**src/rtl/multi_cycle_control.sv**
```systemverilog
// multi_cycle_control: control unit of a multi-cycle MIPS-like CPU.
// A single state register walks each instruction through IF/ID/EXE/MEM/WB.
// Every strobe and select is a combinational function of the current state
// and opCode. Reset forces state and all outputs to zero at once.
//
// Ports:
//   CLK, Reset      clock; asynchronous active-high reset
//   opCode[5:0]     instruction opcode, stable from ID until the next IF
//   zero, sign      ALU flags (sign is not used by this block)
//   PCWre, IRWre, InsMemRW, RegWre, mRD, mWR    write/read strobes
//   ALUSrcA, ALUSrcB, DBDataSrc, RegDst, ExtSel datapath selects
//   PCSrc[1:0]      00 PC+4, 01 branch target, 10 jump target
//   ALUOp[2:0]      000 add, 001 sub, 010 sll, 011 or, 100 and, 101 slt
//   state[3:0]      current FSM state for debug
module multi_cycle_control #(
  parameter logic [5:0] HALT_OP = 6'b111111
) (
  input  logic       CLK,
  input  logic       Reset,
  input  logic [5:0] opCode,
  input  logic       zero,
  input  logic       sign,
  output logic       PCWre,
  output logic       IRWre,
  output logic       InsMemRW,
  output logic       RegWre,
  output logic       mRD,
  output logic       mWR,
  output logic       ALUSrcA,
  output logic       ALUSrcB,
  output logic       DBDataSrc,
  output logic       RegDst,
  output logic       ExtSel,
  output logic [1:0] PCSrc,
  output logic [2:0] ALUOp,
  output logic [3:0] state
);

  typedef enum logic [3:0] {
    S_IF     = 4'b0000,
    S_ID     = 4'b0001,
    S_EXE_LS = 4'b0010,
    S_MEM    = 4'b0011,
    S_WB_L   = 4'b0100,
    S_EXE_BR = 4'b0101,
    S_EXE_AL = 4'b0110,
    S_WB_AL  = 4'b0111,
    S_HALT   = 4'b1000
  } state_t;

  state_t state_q, state_d;

  // sign is part of the interface but carries no function here.
  logic sign_unused;
  assign sign_unused = sign;

  // Opcode decode
  logic       is_al, is_ls, is_lw, is_br, is_beq, is_j, is_halt;
  logic       dec_srca, dec_srcb, dec_regdst, dec_ext;
  logic [2:0] dec_aluop;

  always_comb begin
    is_al      = 1'b0;
    is_ls      = 1'b0;
    is_lw      = 1'b0;
    is_br      = 1'b0;
    is_beq     = 1'b0;
    is_j       = 1'b0;
    dec_srca   = 1'b0;
    dec_srcb   = 1'b0;
    dec_regdst = 1'b0;
    dec_ext    = 1'b1;
    dec_aluop  = 3'b000;
    case (opCode)
      6'b000000: begin is_al = 1'b1; dec_regdst = 1'b1; dec_aluop = 3'b000; end // add
      6'b000001: begin is_al = 1'b1; dec_regdst = 1'b1; dec_aluop = 3'b001; end // sub
      6'b000010: begin is_al = 1'b1; dec_srcb   = 1'b1; dec_aluop = 3'b000; end // addi
      6'b010000: begin is_al = 1'b1; dec_regdst = 1'b1; dec_aluop = 3'b011; end // or
      6'b010001: begin is_al = 1'b1; dec_regdst = 1'b1; dec_aluop = 3'b100; end // and
      6'b010010: begin                                                         // ori
        is_al = 1'b1; dec_srcb = 1'b1; dec_ext = 1'b0; dec_aluop = 3'b011;
      end
      6'b011000: begin                                                         // sll
        is_al = 1'b1; dec_regdst = 1'b1; dec_srca = 1'b1; dec_aluop = 3'b010;
      end
      6'b011100: begin is_al = 1'b1; dec_srcb = 1'b1; dec_aluop = 3'b101; end  // slti
      6'b100110: begin is_ls = 1'b1; dec_srcb = 1'b1; end                      // sw
      6'b100111: begin is_ls = 1'b1; is_lw = 1'b1; dec_srcb = 1'b1; end        // lw
      6'b110000: begin is_br = 1'b1; is_beq = 1'b1; dec_aluop = 3'b001; end    // beq
      6'b110001: begin is_br = 1'b1; dec_aluop = 3'b001; end                   // bne
      6'b111000: is_j = 1'b1;                                                  // j
      default: ;
    endcase
  end

  assign is_halt = (opCode == HALT_OP);

  // Next state
  always_comb begin
    state_d = S_IF;
    case (state_q)
      S_IF:     state_d = S_ID;
      S_ID: begin
        if (is_j)         state_d = S_IF;
        else if (is_halt) state_d = S_HALT;
        else if (is_br)   state_d = S_EXE_BR;
        else if (is_ls)   state_d = S_EXE_LS;
        else if (is_al)   state_d = S_EXE_AL;
        else              state_d = S_IF;   // undefined opcode: 2-cycle nop
      end
      S_EXE_AL: state_d = S_WB_AL;
      S_WB_AL:  state_d = S_IF;
      S_EXE_BR: state_d = S_IF;
      S_EXE_LS: state_d = S_MEM;
      S_MEM:    state_d = is_lw ? S_WB_L : S_IF;
      S_WB_L:   state_d = S_IF;
      S_HALT:   state_d = S_HALT;
      default:  state_d = S_IF;
    endcase
  end

  always_ff @(posedge CLK or posedge Reset) begin
    if (Reset) state_q <= S_IF;
    else       state_q <= state_d;
  end

  assign state = state_q;

  // Outputs. Reset gates everything because state_q==IF would otherwise
  // raise IRWre/InsMemRW while Reset is still held.
  always_comb begin
    PCWre     = 1'b0;
    IRWre     = 1'b0;
    InsMemRW  = 1'b0;
    RegWre    = 1'b0;
    mRD       = 1'b0;
    mWR       = 1'b0;
    ALUSrcA   = 1'b0;
    ALUSrcB   = 1'b0;
    DBDataSrc = 1'b0;
    RegDst    = 1'b0;
    ExtSel    = 1'b0;
    PCSrc     = 2'b00;
    ALUOp     = 3'b000;
    if (!Reset) begin
      // Per-opcode selects hold from EXE through the last state of the instr.
      if (state_q inside {S_EXE_LS, S_MEM, S_WB_L, S_EXE_BR, S_EXE_AL, S_WB_AL}) begin
        ALUSrcA = dec_srca;
        ALUSrcB = dec_srcb;
        RegDst  = dec_regdst;
        ExtSel  = dec_ext;
        ALUOp   = dec_aluop;
      end
      case (state_q)
        S_IF: begin
          InsMemRW = 1'b1;
          IRWre    = 1'b1;
        end
        S_ID: begin
          if (is_j) begin
            PCWre = 1'b1;
            PCSrc = 2'b10;
          end else if (!is_halt && !is_br && !is_ls && !is_al) begin
            PCWre = 1'b1;
          end
        end
        S_EXE_BR: begin
          PCWre = 1'b1;
          if ((is_beq && zero) || (!is_beq && !zero)) PCSrc = 2'b01;
        end
        S_MEM: begin
          if (is_lw) mRD = 1'b1;
          else begin
            mWR   = 1'b1;
            PCWre = 1'b1;
          end
        end
        S_WB_L: begin
          mRD       = 1'b1;
          DBDataSrc = 1'b1;
          RegWre    = 1'b1;
          PCWre     = 1'b1;
        end
        S_WB_AL: begin
          RegWre = 1'b1;
          PCWre  = 1'b1;
        end
        default: ;
      endcase
    end
  end

endmodule

```
**config.mk**
```make
export PLATFORM = ihp-sg13g2
export DESIGN_NAME = multi_cycle_control
export DESIGN_NICKNAME = d
export VERILOG_FILES = /design/src/rtl/multi_cycle_control.sv
export SDC_FILE = /design/constraint.sdc
export NUM_CORES = 1
export LEC_CHECK = 0
export BUFFER_PORTS_ARGS = -buffer_cell sg13g2_buf_4
export CAP_MARGIN = 20
export CORE_AREA = 20 20 83 86
export CTS_BUF_LIST = sg13g2_buf_8
export CTS_CLUSTER_SIZE = 8
export DETAILED_ROUTE_END_ITERATION = 8
export DIE_AREA = 0 0 103 106
export HOLD_SLACK_MARGIN = 0.08
export PLACE_DENSITY_LB_ADDON = 0.1
export SLEW_MARGIN = 15
export SYNTH_ARGS = -nofsm -noshare
export SYNTH_HDL_FRONTEND = slang
export SYNTH_SLANG_ARGS = --single-unit
```
**constraint.sdc**
```tcl
create_clock -name CLK -period 1 [get_ports CLK]
set_input_delay 0.1 -clock CLK [delete_from_list [all_inputs] [get_ports CLK]]
set_output_delay 0.1 -clock CLK [all_outputs]
set_load 0.02 [all_outputs]
```
# ---- Yosys cells after proc, flatten, opt, wreduce, memory -nomap -nowiden
# Index checks and enable logic that the tools add are counted.
dict set report op_classes {
  mux 48
  reduce_logical 24
  n_eq_ne 21
}
# op count
set ops {}
lappend ops {{$eq 6x6->1 const B} 6}
lappend ops {{$mux 1} 33}
lappend ops {{$eq 6x5->1 const B} 5}
lappend ops {{$pmux 4 s6} 1}
lappend ops {{$mux 3} 6}
lappend ops {{$eq 4x3->1 const B} 4}
lappend ops {{$pmux 3 s5} 1}
lappend ops {{$reduce_or 5->1} 2}
lappend ops {{$eq 4x2->1 const B} 2}
lappend ops {{$mux 4} 2}
lappend ops {{$reduce_or 2->1} 4}
lappend ops {{$reduce_or 8->1} 1}
lappend ops {{$eq 6x1->1 const B} 1}
lappend ops {{$eq 6x2->1 const B} 1}
lappend ops {{$logic_not 1->1} 6}
lappend ops {{$logic_not 6->1} 1}
lappend ops {{$reduce_bool 6->1} 1}
lappend ops {{$reduce_or 3->1} 2}
lappend ops {{$logic_and 1x1->1} 5}
lappend ops {{$eq 4x1->1 const B} 1}
lappend ops {{$eq 4x4->1 const B} 1}
lappend ops {{$logic_not 4->1} 1}
lappend ops {{$mux 2} 2}
lappend ops {{$pmux 2 s2} 1}
lappend ops {{3 further kinds} 3}
dict set report totals {
  register_bits 4
  in_bits 10
  word_cells 94
  out_inout_bits 20
}

# ---- Depth between registers and ports, before layout
# Gate-level depths: netlist (run 1).
dict set report logic_depth {
  depth_word 11
  depth_mapped 6
  mapped_depth_nobuf 5
}

# ---- Least setup slack after synthesis (run 1)
# OpenSTA, ideal clock, no wires.
dict set report synth_path {
  path_kind {input-to-output}
  start {input port opCode[2]}
  end {output port PCSrc[0]}
  arrival_time_ps 816
  path_stages 6
  required_time_ps 900
  slack_ps 84
  n_path_buf 1
  cell_sequence {buf_8 -> nand2b_2 -> nor3_2 -> nor2b_2 -> xor2_1 -> nor3_1}
}
dict set report synth_via {
  elab_chain_len 8
  elab_cells_between_ends 9
  cone_classes {eq/ne (1); mux (4); reduce/logical (4)}
}
# element line_no
set synth_lines {}
lappend synth_lines {{start: declaration} 20} ;# input logic [5:0] opCode,
lappend synth_lines {{$eq 6x6->1 (*)} 74} ;# case (opCode)
lappend synth_lines {{$mux 1 (*)} 74}
lappend synth_lines {{$logic_not 1->1} 169} ;# if ((is_beq && zero) || (!is_beq && !zero)) PCSrc = 2'b01;
lappend synth_lines {{$logic_and 1x1->1} 169}
lappend synth_lines {{$logic_or 1x1->1 (*)} 169}
lappend synth_lines {{$mux 1 (*)} 169}
lappend synth_lines {{$pmux 2 s2 (*)} 154} ;# case (state_q)
lappend synth_lines {{$mux 2 (*)} 145} ;# if (!Reset) begin
lappend synth_lines {{end: declaration} 34} ;# output logic [1:0] PCSrc,
# Mark *: on every way between the ends. The rest lies on a longest branch, timed or not.

# ---- Final worst setup path (run 1)
dict set report layout_path {
  start {register state_q[1] (netlist: state[1])}
  end {output port PCWre}
}
dict set report layout_via {
  elab_chain_len 4
  elab_cells_between_ends 8
  cone_classes {eq/ne (5); mux (2); reduce/logical (1)}
}
# element line_no
set layout_lines {}
lappend layout_lines {{start: declaration} 51} ;# state_t state_q, state_d;
lappend layout_lines {{start signal: assignment} 124} ;# else state_q <= state_d;
lappend layout_lines {{$eq 4x3->1} 154}
lappend layout_lines {{$reduce_or 3->1 (no line)} -}
lappend layout_lines {{$pmux 1 s3 (*)} 154}
lappend layout_lines {{$mux 1 (*)} 145}
lappend layout_lines {{end: declaration} 23} ;# output logic PCWre,
# Marks and branches as above.

==> impl_metrics.json, run 1 <==
{
  "ys_seq_area_frac": 0.169,
  "min_period_over_period": 1.00,
  "yosysUniqueCellTypes": 29,
  "coreArea_um2": 3770,
  "yosysWarnings": 1,
  "dpl.hpwl_mm": 2.63,
  "cts-root-buf": "buf_8",
  "drc": 0,
  "vias": 842,
  "finalSetupTns_ps": -3.22,
  "ios": 30,
  "wl_per_cell_um": 20.8,
  "min_path_type": "input pin to async pin",
  "grt_pass1_vias": 874,
  "drv_cap": 0,
  "ir_drop_uv": 5660,
  "relSlewSlack": 0.911,
  "grt_max_degree": 9,
  "synth_commonest_cells": "12 x nor2b_1, 11 x nor2_1, 9 x nand2_1, 8 x a21oi_1, 8 x nor3_1",
  "diodes": 0,
  "io_buffers": 28,
  "cts_tree": "done",
  "yosys.area.top_type": "dfrbpq_1",
  "ys_seq_elements": 4,
  "wl_metal2_mm": 1.67,
  "gr-total-overflow": 0,
  "crit_path_start_kind": "flop",
  "worstPathRequired_ps": 900,
  "synthCells": 101,
  "largest_reg_flops": 4,
  "timing.fmax_mhz": 997,
  "drtPass1Iterations": 4,
  "syn_avg_cell_area_um2": 11.5,
  "synth_ff_type": "dfrbpq_1",
  "hold_viol": 0,
  "status": "finished with violations",
  "antenna_found_initial": 0,
  "via_per_inst": 5.40,
  "syn_area_um2": 1160,
  "hold_ws_ps": 276,
  "finalNetCount": 168,
  "clk_pin_slew_ps": 20,
  "gp_congestion": 0.523,
  "syn2layout_area_growth_pct": 60.0,
  "p_total_mw": 1.19,
  "dieArea_um2": 10900,
  "grtUsageTotal": 0.0411,
  "setup_violations": 1,
  "rows": 16,
  "metal3_length_mm": 1.57,
  "path_class": "flop to primary output",
  "synth_fp_nets": 111,
  "crit_arrival_ps": 900,
  "netlist.area_leader.share": 0.169,
  "drive_gt1_frac": 0.353,
  "placed_area_um2": 1610,
  "dr_wl_metal4_um": 0,
  "drt.antenna.violating_nets": 0,
  "stdcell_area_um2": 1850,
  "finClkSkew_ps": 0.171,
  "cp-end-kind": "primary output",
  "worst_pin_slew_ps": 223,
  "synth.area.top_cells": "dfrbpq_1 17%, nor2b_1 9.4%, nor2_1 6.9%, a21oi_1 6.3%, nor3_1 6.3%",
  "final_period_minus_worst_setup_slack_ps": 1000,
  "grt_pass1_wl_mm": 5.13,
  "violations": "setup timing",
  "powerDensity_nw_per_um2": 643,
  "die_w_um": 103,
  "cts_buffer_depth": 2,
  "yosysMostFrequentCell": "nor2b_1",
  "cts_buffers": 3,
  "die_h_um": 106,
  "crit_fanout": 6,
  "worst_slack_ps": -3.22,
  "taps": 0,
  "rsz0062_at_grt": "yes",
  "cts-hold-fix-buffers": 0,
  "wirelength_mm": 3.24,
  "clk_latency_ps": 120,
  "start_util": 0.307,
  "drv_fanout": 0,
  "cts.sinks": 4,
  "cts_max_level": 1,
  "drtIter0Drc": 33,
  "leakage_nw": 129,
  "maxSlewViolCount": 0
}
## layout make-up
cell class                      instances  area (µm²)
Clock buffer                            3        70.8
Fill cell                             258        1920
Inverter                                2        10.9
Multi-Input combinational cell         88         891
Sequential cell                         4         201
Timing Repair Buffer                   59         679
## where the power goes
part           switching [mW]  internal (mW)  total [mW]
Clock                  0.0562          0.219       0.275
Combinational           0.315          0.303       0.617
Sequential             0.0218          0.276       0.298
Total                   0.393          0.798        1.19
## cell families after synthesis
| logic type | after synthesis | share of synthesized area |
|---|---|---|
| multiplexers | 1 | 0.0157 |
| buffers and inverters | 9 | 0.105 |
| XOR/XNOR | 1 | 0.0125 |
| AND/OR/NAND/NOR | 68 | 0.544 |
| flip-flops | 4 | 0.169 |
| AO/OA/AOI/OAI | 18 | 0.153 |
## final timing paths
path	end	slack (ps)	cells past startpoint	start
setup / recovery	PCWre	-3	5	state[1]
hold / removal	state[1]	280	2	Reset
setup reg to reg	state[2]	120	5	state[0]
hold reg to reg	state[3]	380	2	state[1]
max in group asynchronous	state[3]	700	2	Reset
min in group CLK	state[3]	280	5	opCode[4]
## stage by stage
stage | worst slack [ps] | utilization | instances
2_1_floorplan | 84.0 | - | 101
3_3_place_gp | 52.9 | 0.426 | 143
3_5_place_dp | 31.8 | 0.426 | 143
4_1_cts | 7.30 | 0.460 | 149
5_1_grt | -45.9 | 0.491 | 156
6_report | -3.22 | 0.491 | 156
## metal layers
layer   GRT usage  up-vias  share of wire
Metal5          0        -              0
Metal1          -      460              -
Metal3     0.0695        0           0.48
Metal4          0        0              0
Metal2     0.0993      382           0.51
## cells in the final DEF (no fill, tap or decap), types with 6 or more instances in the layout
cell type	synthesis	routed
buf_4	1	25
nand2_1	9	8
buf_8	3	7
and2_1	6	6
nor2b_1	12	10
a21oi_1	8	6
buf_1	1	28
nor2_1	11	9
## worst max-delay path, cell delays in order (launching register included)
cell and delay (ps):
dfrbpq_2 200, o21ai_1 210, buf_1 130, nor3_2 30
or2_1 130, buf_8 90
## timing repair
action,CTS,global route
cloned,0,0
pin swaps,1,9
setup buffers,3,8
setup endpoints to repair,5,11
resized for setup,8,11
(Power assumes the default switching activity.)
==> run 2, diff against run 1 <==
- TNS_END_PERCENT: unset -> 30
==> run 2 against run 1 <==
Compared with the run above:
- die area unchanged
- worst setup slack about the same
- the flow still finishes with violations (setup timing)
- combinational power about the same
- fmax about the same
- first-iteration DRC count increased by 36%
- sequential power about the same
- critical path type unchanged
- count of clock-buffer cells in the layout unchanged
- worst hold slack improved by 1.9 ps
- clock power about the same
==> impl_metrics.json, run 2 (synthesis gave the netlist of run 1 again) <==
{
  "cp_slowest_cell": "o21ai_1",
  "grt_pass1_vias": 874,
  "drtPass1Iterations": 4,
  "hold_ws_ps": 278,
  "drive_gt1_frac": 0.342,
  "timing.fmax_mhz": 996,
  "cp_slowest_stage_delay_ps": 210,
  "grt_pass1_wl_mm": 5.13,
  "clk_pin_slew_ps": 20,
  "taps": 0,
  "mostFrequentLayoutCell": "buf_1",
  "p_total_mw": 1.19,
  "io_buffers": 28,
  "die_h_um": 106,
  "coreArea_um2": 3770,
  "crit_fanout": 6,
  "antenna_found_initial": 0,
  "dp_cells": 143,
  "gr-total-overflow": 0,
  "drt.antenna.violating_nets": 0,
  "netSwitchingFraction": 0.326,
  "stdcell_area_um2": 1830,
  "placed_area_um2": 1610,
  "maxSlewViolCount": 0,
  "dieArea_um2": 10900,
  "cts-root-buf": "buf_8",
  "clk_latency_ps": 120,
  "wl_per_cell_um": 20.6,
  "worst_pin_slew_ps": 225,
  "hold_viol": 0,
  "worstPathRequired_ps": 900,
  "diodes": 0,
  "cts_max_level": 1,
  "power.share.combinational": 0.518,
  "drv_cap": 0,
  "violations": "setup timing",
  "path_buf_inv": 2,
  "largest_reg_flops": 4,
  "ios": 30,
  "cp-end-kind": "primary output",
  "final_cells": 155,
  "min_period_over_period": 1.00,
  "finClkSkew_ps": 0.277,
  "drtIter0Drc": 45,
  "min_path_type": "input pin to async pin",
  "final_cell_mix": "26 x buf_1, 25 x buf_4, 11 x nor2b_1, 9 x nor2_1, 9 x nand2_1",
  "syn2layout_area_growth_pct": 58.5,
  "rows": 16,
  "p_int_mw": 0.800,
  "p_clk_frac": 0.231,
  "path_cells": "o21ai_1 -> buf_1 -> nor3_2 -> or2_1 -> buf_8",
  "worst_slack_ps": -3.66,
  "crit_arrival_ps": 900,
  "fin_util": 0.486,
  "cts-hold-fix-buffers": 0,
  "path_class": "flop to primary output",
  "crit_path_start_kind": "flop",
  "rsz0062_at_grt": "yes",
  "grtUsageTotal": 0.0411,
  "cts_tree": "done",
  "cts.sinks": 4,
  "power.share.sequential": 0.251,
  "die_w_um": 103,
  "status": "finished with violations",
  "relSlewSlack": 0.910,
  "fill_cells": 257,
  "drc": 0,
  "grt_max_degree": 9,
  "top_layer": "Metal4",
  "wirelength_mm": 3.19,
  "leakage_nw": 131,
  "ir_drop_uv": 4890,
  "cts_buffer_depth": 2,
  "pre_cts_slack_ps": 31.8,
  "cts_buffers": 3,
  "wl_metal2_mm": 1.63,
  "finalNetCount": 167,
  "drv_fanout": 0,
  "setup_violations": 1,
  "vias": 829,
  "finalSetupTns_ps": -3.66,
  "final_period_minus_worst_setup_slack_ps": 1000,
  "gp_congestion": 0.523,
  "start_util": 0.307,
  "dr_wl_metal4_um": 9,
  "critPathTopFamily": "buffers and inverters",
  "netSwitchingPower_mw": 0.388,
  "via_per_inst": 5.35,
  "metal3_length_mm": 1.55,
  "powerDensity_nw_per_um2": 648,
  "dpl.hpwl_mm": 2.63
}
[run 2: cell type report]
| cell class | instances | area [µm²] | area share |
|---|---|---|---|
| Sequential cell | 4 | 201 | 0.110 |
| Timing Repair Buffer | 58 | 673 | 0.367 |
| Inverter | 2 | 10.9 | 0.00593 |
| Clock buffer | 3 | 70.8 | 0.0386 |
| Multi-Input combinational cell | 88 | 878 | 0.479 |
[run 2: final timing paths]
path                       startpoint        to  slack, ps  cells after the start
min reg2reg                  state[1]  state[3]        380                      2
max                          state[1]     PCWre         -4                      5
max in group asynchronous       Reset  state[3]        700                      2
min in group CLK            opCode[4]  state[3]        290                      5
max reg2reg                  state[0]  state[2]        120                      5
min                             Reset  state[1]        280                      2
[run 2: worst reg2reg max path, stage by stage (launching register included)]
cell      delay [ps]
dfrbpq_1         170
buf_1            130
nand2_1          140
nor4_1           160
a21oi_1           70
a21oi_1           90
[run 2: timing repair]
item	CTS	global route
endpoints found under the hold margin	0	0
resized for setup	8	9
setup buffers	3	6
setup endpoints to repair	5	11
pin swaps	1	5
[run 2: layer usage]
layer | vias to the layer above | track usage
Metal2 | 367 | 0.0993
Metal3 | 2 | 0.0695
Metal1 | 460 | -
Metal4 | 0 | 0
Metal5 | - | 0
[run 2: power by group through the flow]
stage | clock (mW) | sequential, mW | combinational, mW
global placement | 0 | 0.294 | 0.546
floorplan | 0 | 0.330 | 0.272
finish | 0.274 | 0.298 | 0.616
CTS | 0.279 | 0.299 | 0.574
detailed placement | 0 | 0.294 | 0.547
global route | 0.291 | 0.300 | 0.675
==> run 3, diff against run 2 <==
- CTS_BUF_LIST: sg13g2_buf_8 -> sg13g2_buf_4
- CTS_CLUSTER_DIAMETER: unset -> 100
==> run 3 against run 2 <==
Compared with the run above:
- the run still ends with setup timing unresolved
- combinational power grew 5.8%
- cell count down 1.9%
- via count up 1.1%
==> impl_metrics.json, run 3 (synthesis gave the netlist of run 1 again) <==
{
  "min_path_type": "input pin to async pin",
  "crit_path_start_kind": "flop",
  "grt_max_degree": 9,
  "grt_pass1_wl_mm": 5.31,
  "cts_max_level": 1,
  "cp-end-kind": "primary output",
  "wl_metal2_mm": 1.68,
  "fill_cells": 253,
  "crit_fanout": 5,
  "relSlewSlack": 0.903,
  "rows": 16,
  "worst_pin_slew_ps": 244,
  "rsz0062_at_grt": "yes",
  "crit_arrival_ps": 930,
  "cts.sinks": 4,
  "largest_reg_flops": 4,
  "grtUsageTotal": 0.0430,
  "hold_ws_ps": 241,
  "die_w_um": 103,
  "startpoint": "state[1]",
  "timing.fmax_mhz": 975,
  "final_period_minus_worst_setup_slack_ps": 1030,
  "dieArea_um2": 10900,
  "worstRegToRegCells": 5,
  "path_cells": "o21ai_1 -> buf_1 -> nand2b_1 -> a21oi_2 -> buf_8",
  "drive_gt1_frac": 0.395,
  "ios": 30,
  "path_class": "flop to primary output",
  "reg2reg_from": "state[1]",
  "drt.antenna.violating_nets": 0,
  "metal3_length_mm": 1.56,
  "powerDensity_nw_per_um2": 605,
  "power.share.sequential": 0.272,
  "drc": 0,
  "coreArea_um2": 3770,
  "dr_wl_metal4_um": 73,
  "wl_per_cell_um": 21.8,
  "worst_slack_ps": -25.1,
  "io_buffers": 28,
  "vias": 838,
  "gp_congestion": 0.523,
  "cp_slowest_cell": "o21ai_1",
  "netSwitchingFraction": 0.359,
  "drtIter0Drc": 52,
  "drv_fanout": 0,
  "p_int_mw": 0.711,
  "power.share.combinational": 0.588,
  "cts-root-buf": "buf_4",
  "cts-hold-fix-buffers": 0,
  "finClkSkew_ps": 1.06,
  "setup_violations": 7,
  "min_period_over_period": 1.03,
  "grt_pass1_vias": 887,
  "mostFrequentLayoutCell": "buf_4",
  "r2r_slack_ps": 160,
  "start_util": 0.307,
  "cts_buffer_depth": 2,
  "via_per_inst": 5.51,
  "p_clk_frac": 0.140,
  "drv_cap": 0,
  "ir_drop_uv": 2100,
  "syn2layout_area_growth_pct": 58.3,
  "wirelength_mm": 3.31,
  "gr-total-overflow": 0,
  "clk_latency_ps": 150,
  "cp_slowest_stage_delay_ps": 230,
  "taps": 0,
  "leakage_nw": 132,
  "antenna_found_initial": 0,
  "diodes": 0,
  "maxSlewViolCount": 0,
  "clk_pin_slew_ps": 30,
  "hold_viol": 0,
  "fin_util": 0.486,
  "finalNetCount": 164,
  "worstPathRequired_ps": 900,
  "cts_buffers": 3,
  "drtPass1Iterations": 4,
  "crit_path_end": "ALUOp[1]",
  "die_h_um": 106,
  "netSwitchingPower_mw": 0.398,
  "cts_tree": "done",
  "status": "finished with violations",
  "final_cell_mix": "28 x buf_4, 22 x buf_1, 11 x nor2b_1, 7 x nor2_1, 7 x nand2_1",
  "violations": "setup timing",
  "finalSetupTns_ps": -118,
  "regToRegEndpoint": "state[2]",
  "dpl.hpwl_mm": 2.63
}
==> run 3: cell types whose count changed in the layout (fill, tap and decap cells not counted), sizes merged <==
cell and delta:
buf -3
==> run 3: layer usage <==
layer | track usage | share of wire | vias to the layer above
Metal1 | - | - | 451
Metal2 | 0.108 | 0.51 | 377
Metal3 | 0.0698 | 0.47 | 10
Metal4 | 0 | 0.022 | 0
Metal5 | 0 | 0 | -
==> run 3: worst min-delay path by stage <==
stage	startpoint	end	slack, ps
finish	Reset	state[1]	240
global route	Reset	state[1]	250
CTS	Reset	state[1]	240
detailed placement	state[2]	state[2]	380
global placement	state[2]	state[2]	380
floorplan	Reset	state[0]	290
==> run 3: timing repair <==
item,CTS,global route
setup buffers,6,0
endpoints found under the hold margin,0,0
pin swaps,6,1
resized for setup,14,11
endpoints found under the setup margin,9,12
==> run 3: power by group through the flow <==
stage	logic (mW)	clock network [mW]	registers (mW)
3_3_place_gp	0.546	0	0.294
6_report	0.652	0.155	0.302
4_1_cts	0.593	0.156	0.296
3_5_place_dp	0.547	0	0.294
5_1_grt	0.709	0.173	0.304
2_1_floorplan	0.272	0	0.330
==> run 3: stage by stage <==
stage          cells  instance area [µm²]  power [mW]  setup WS [ps]
2_1_floorplan    101                 1160       0.602           84.0
5_1_grt          152                 1830        1.19          -93.1
4_1_cts          152                 1780        1.04          -20.0
3_3_place_gp     143                 1610       0.840           52.9
3_5_place_dp     143                 1610       0.841           31.8
6_report         152                 1830        1.11          -25.1
==> run 3: layout make-up <==
type	instances	area, µm²	area share
multi-input cells	88	909	0.496
repair buffers	55	668	0.364
flip-flops and latches	4	201	0.110
inverters	2	10.9	0.00594
clock buffers	3	43.5	0.0238
==> run 3: critical path: cells and delay by family, from the launching register on <==
kind	cells	cell delay, ps
AOI/OAI and AO/OA	2	270
buffers and inverters	2	220
DFF	1	200
and+or+nand+nor	1	80
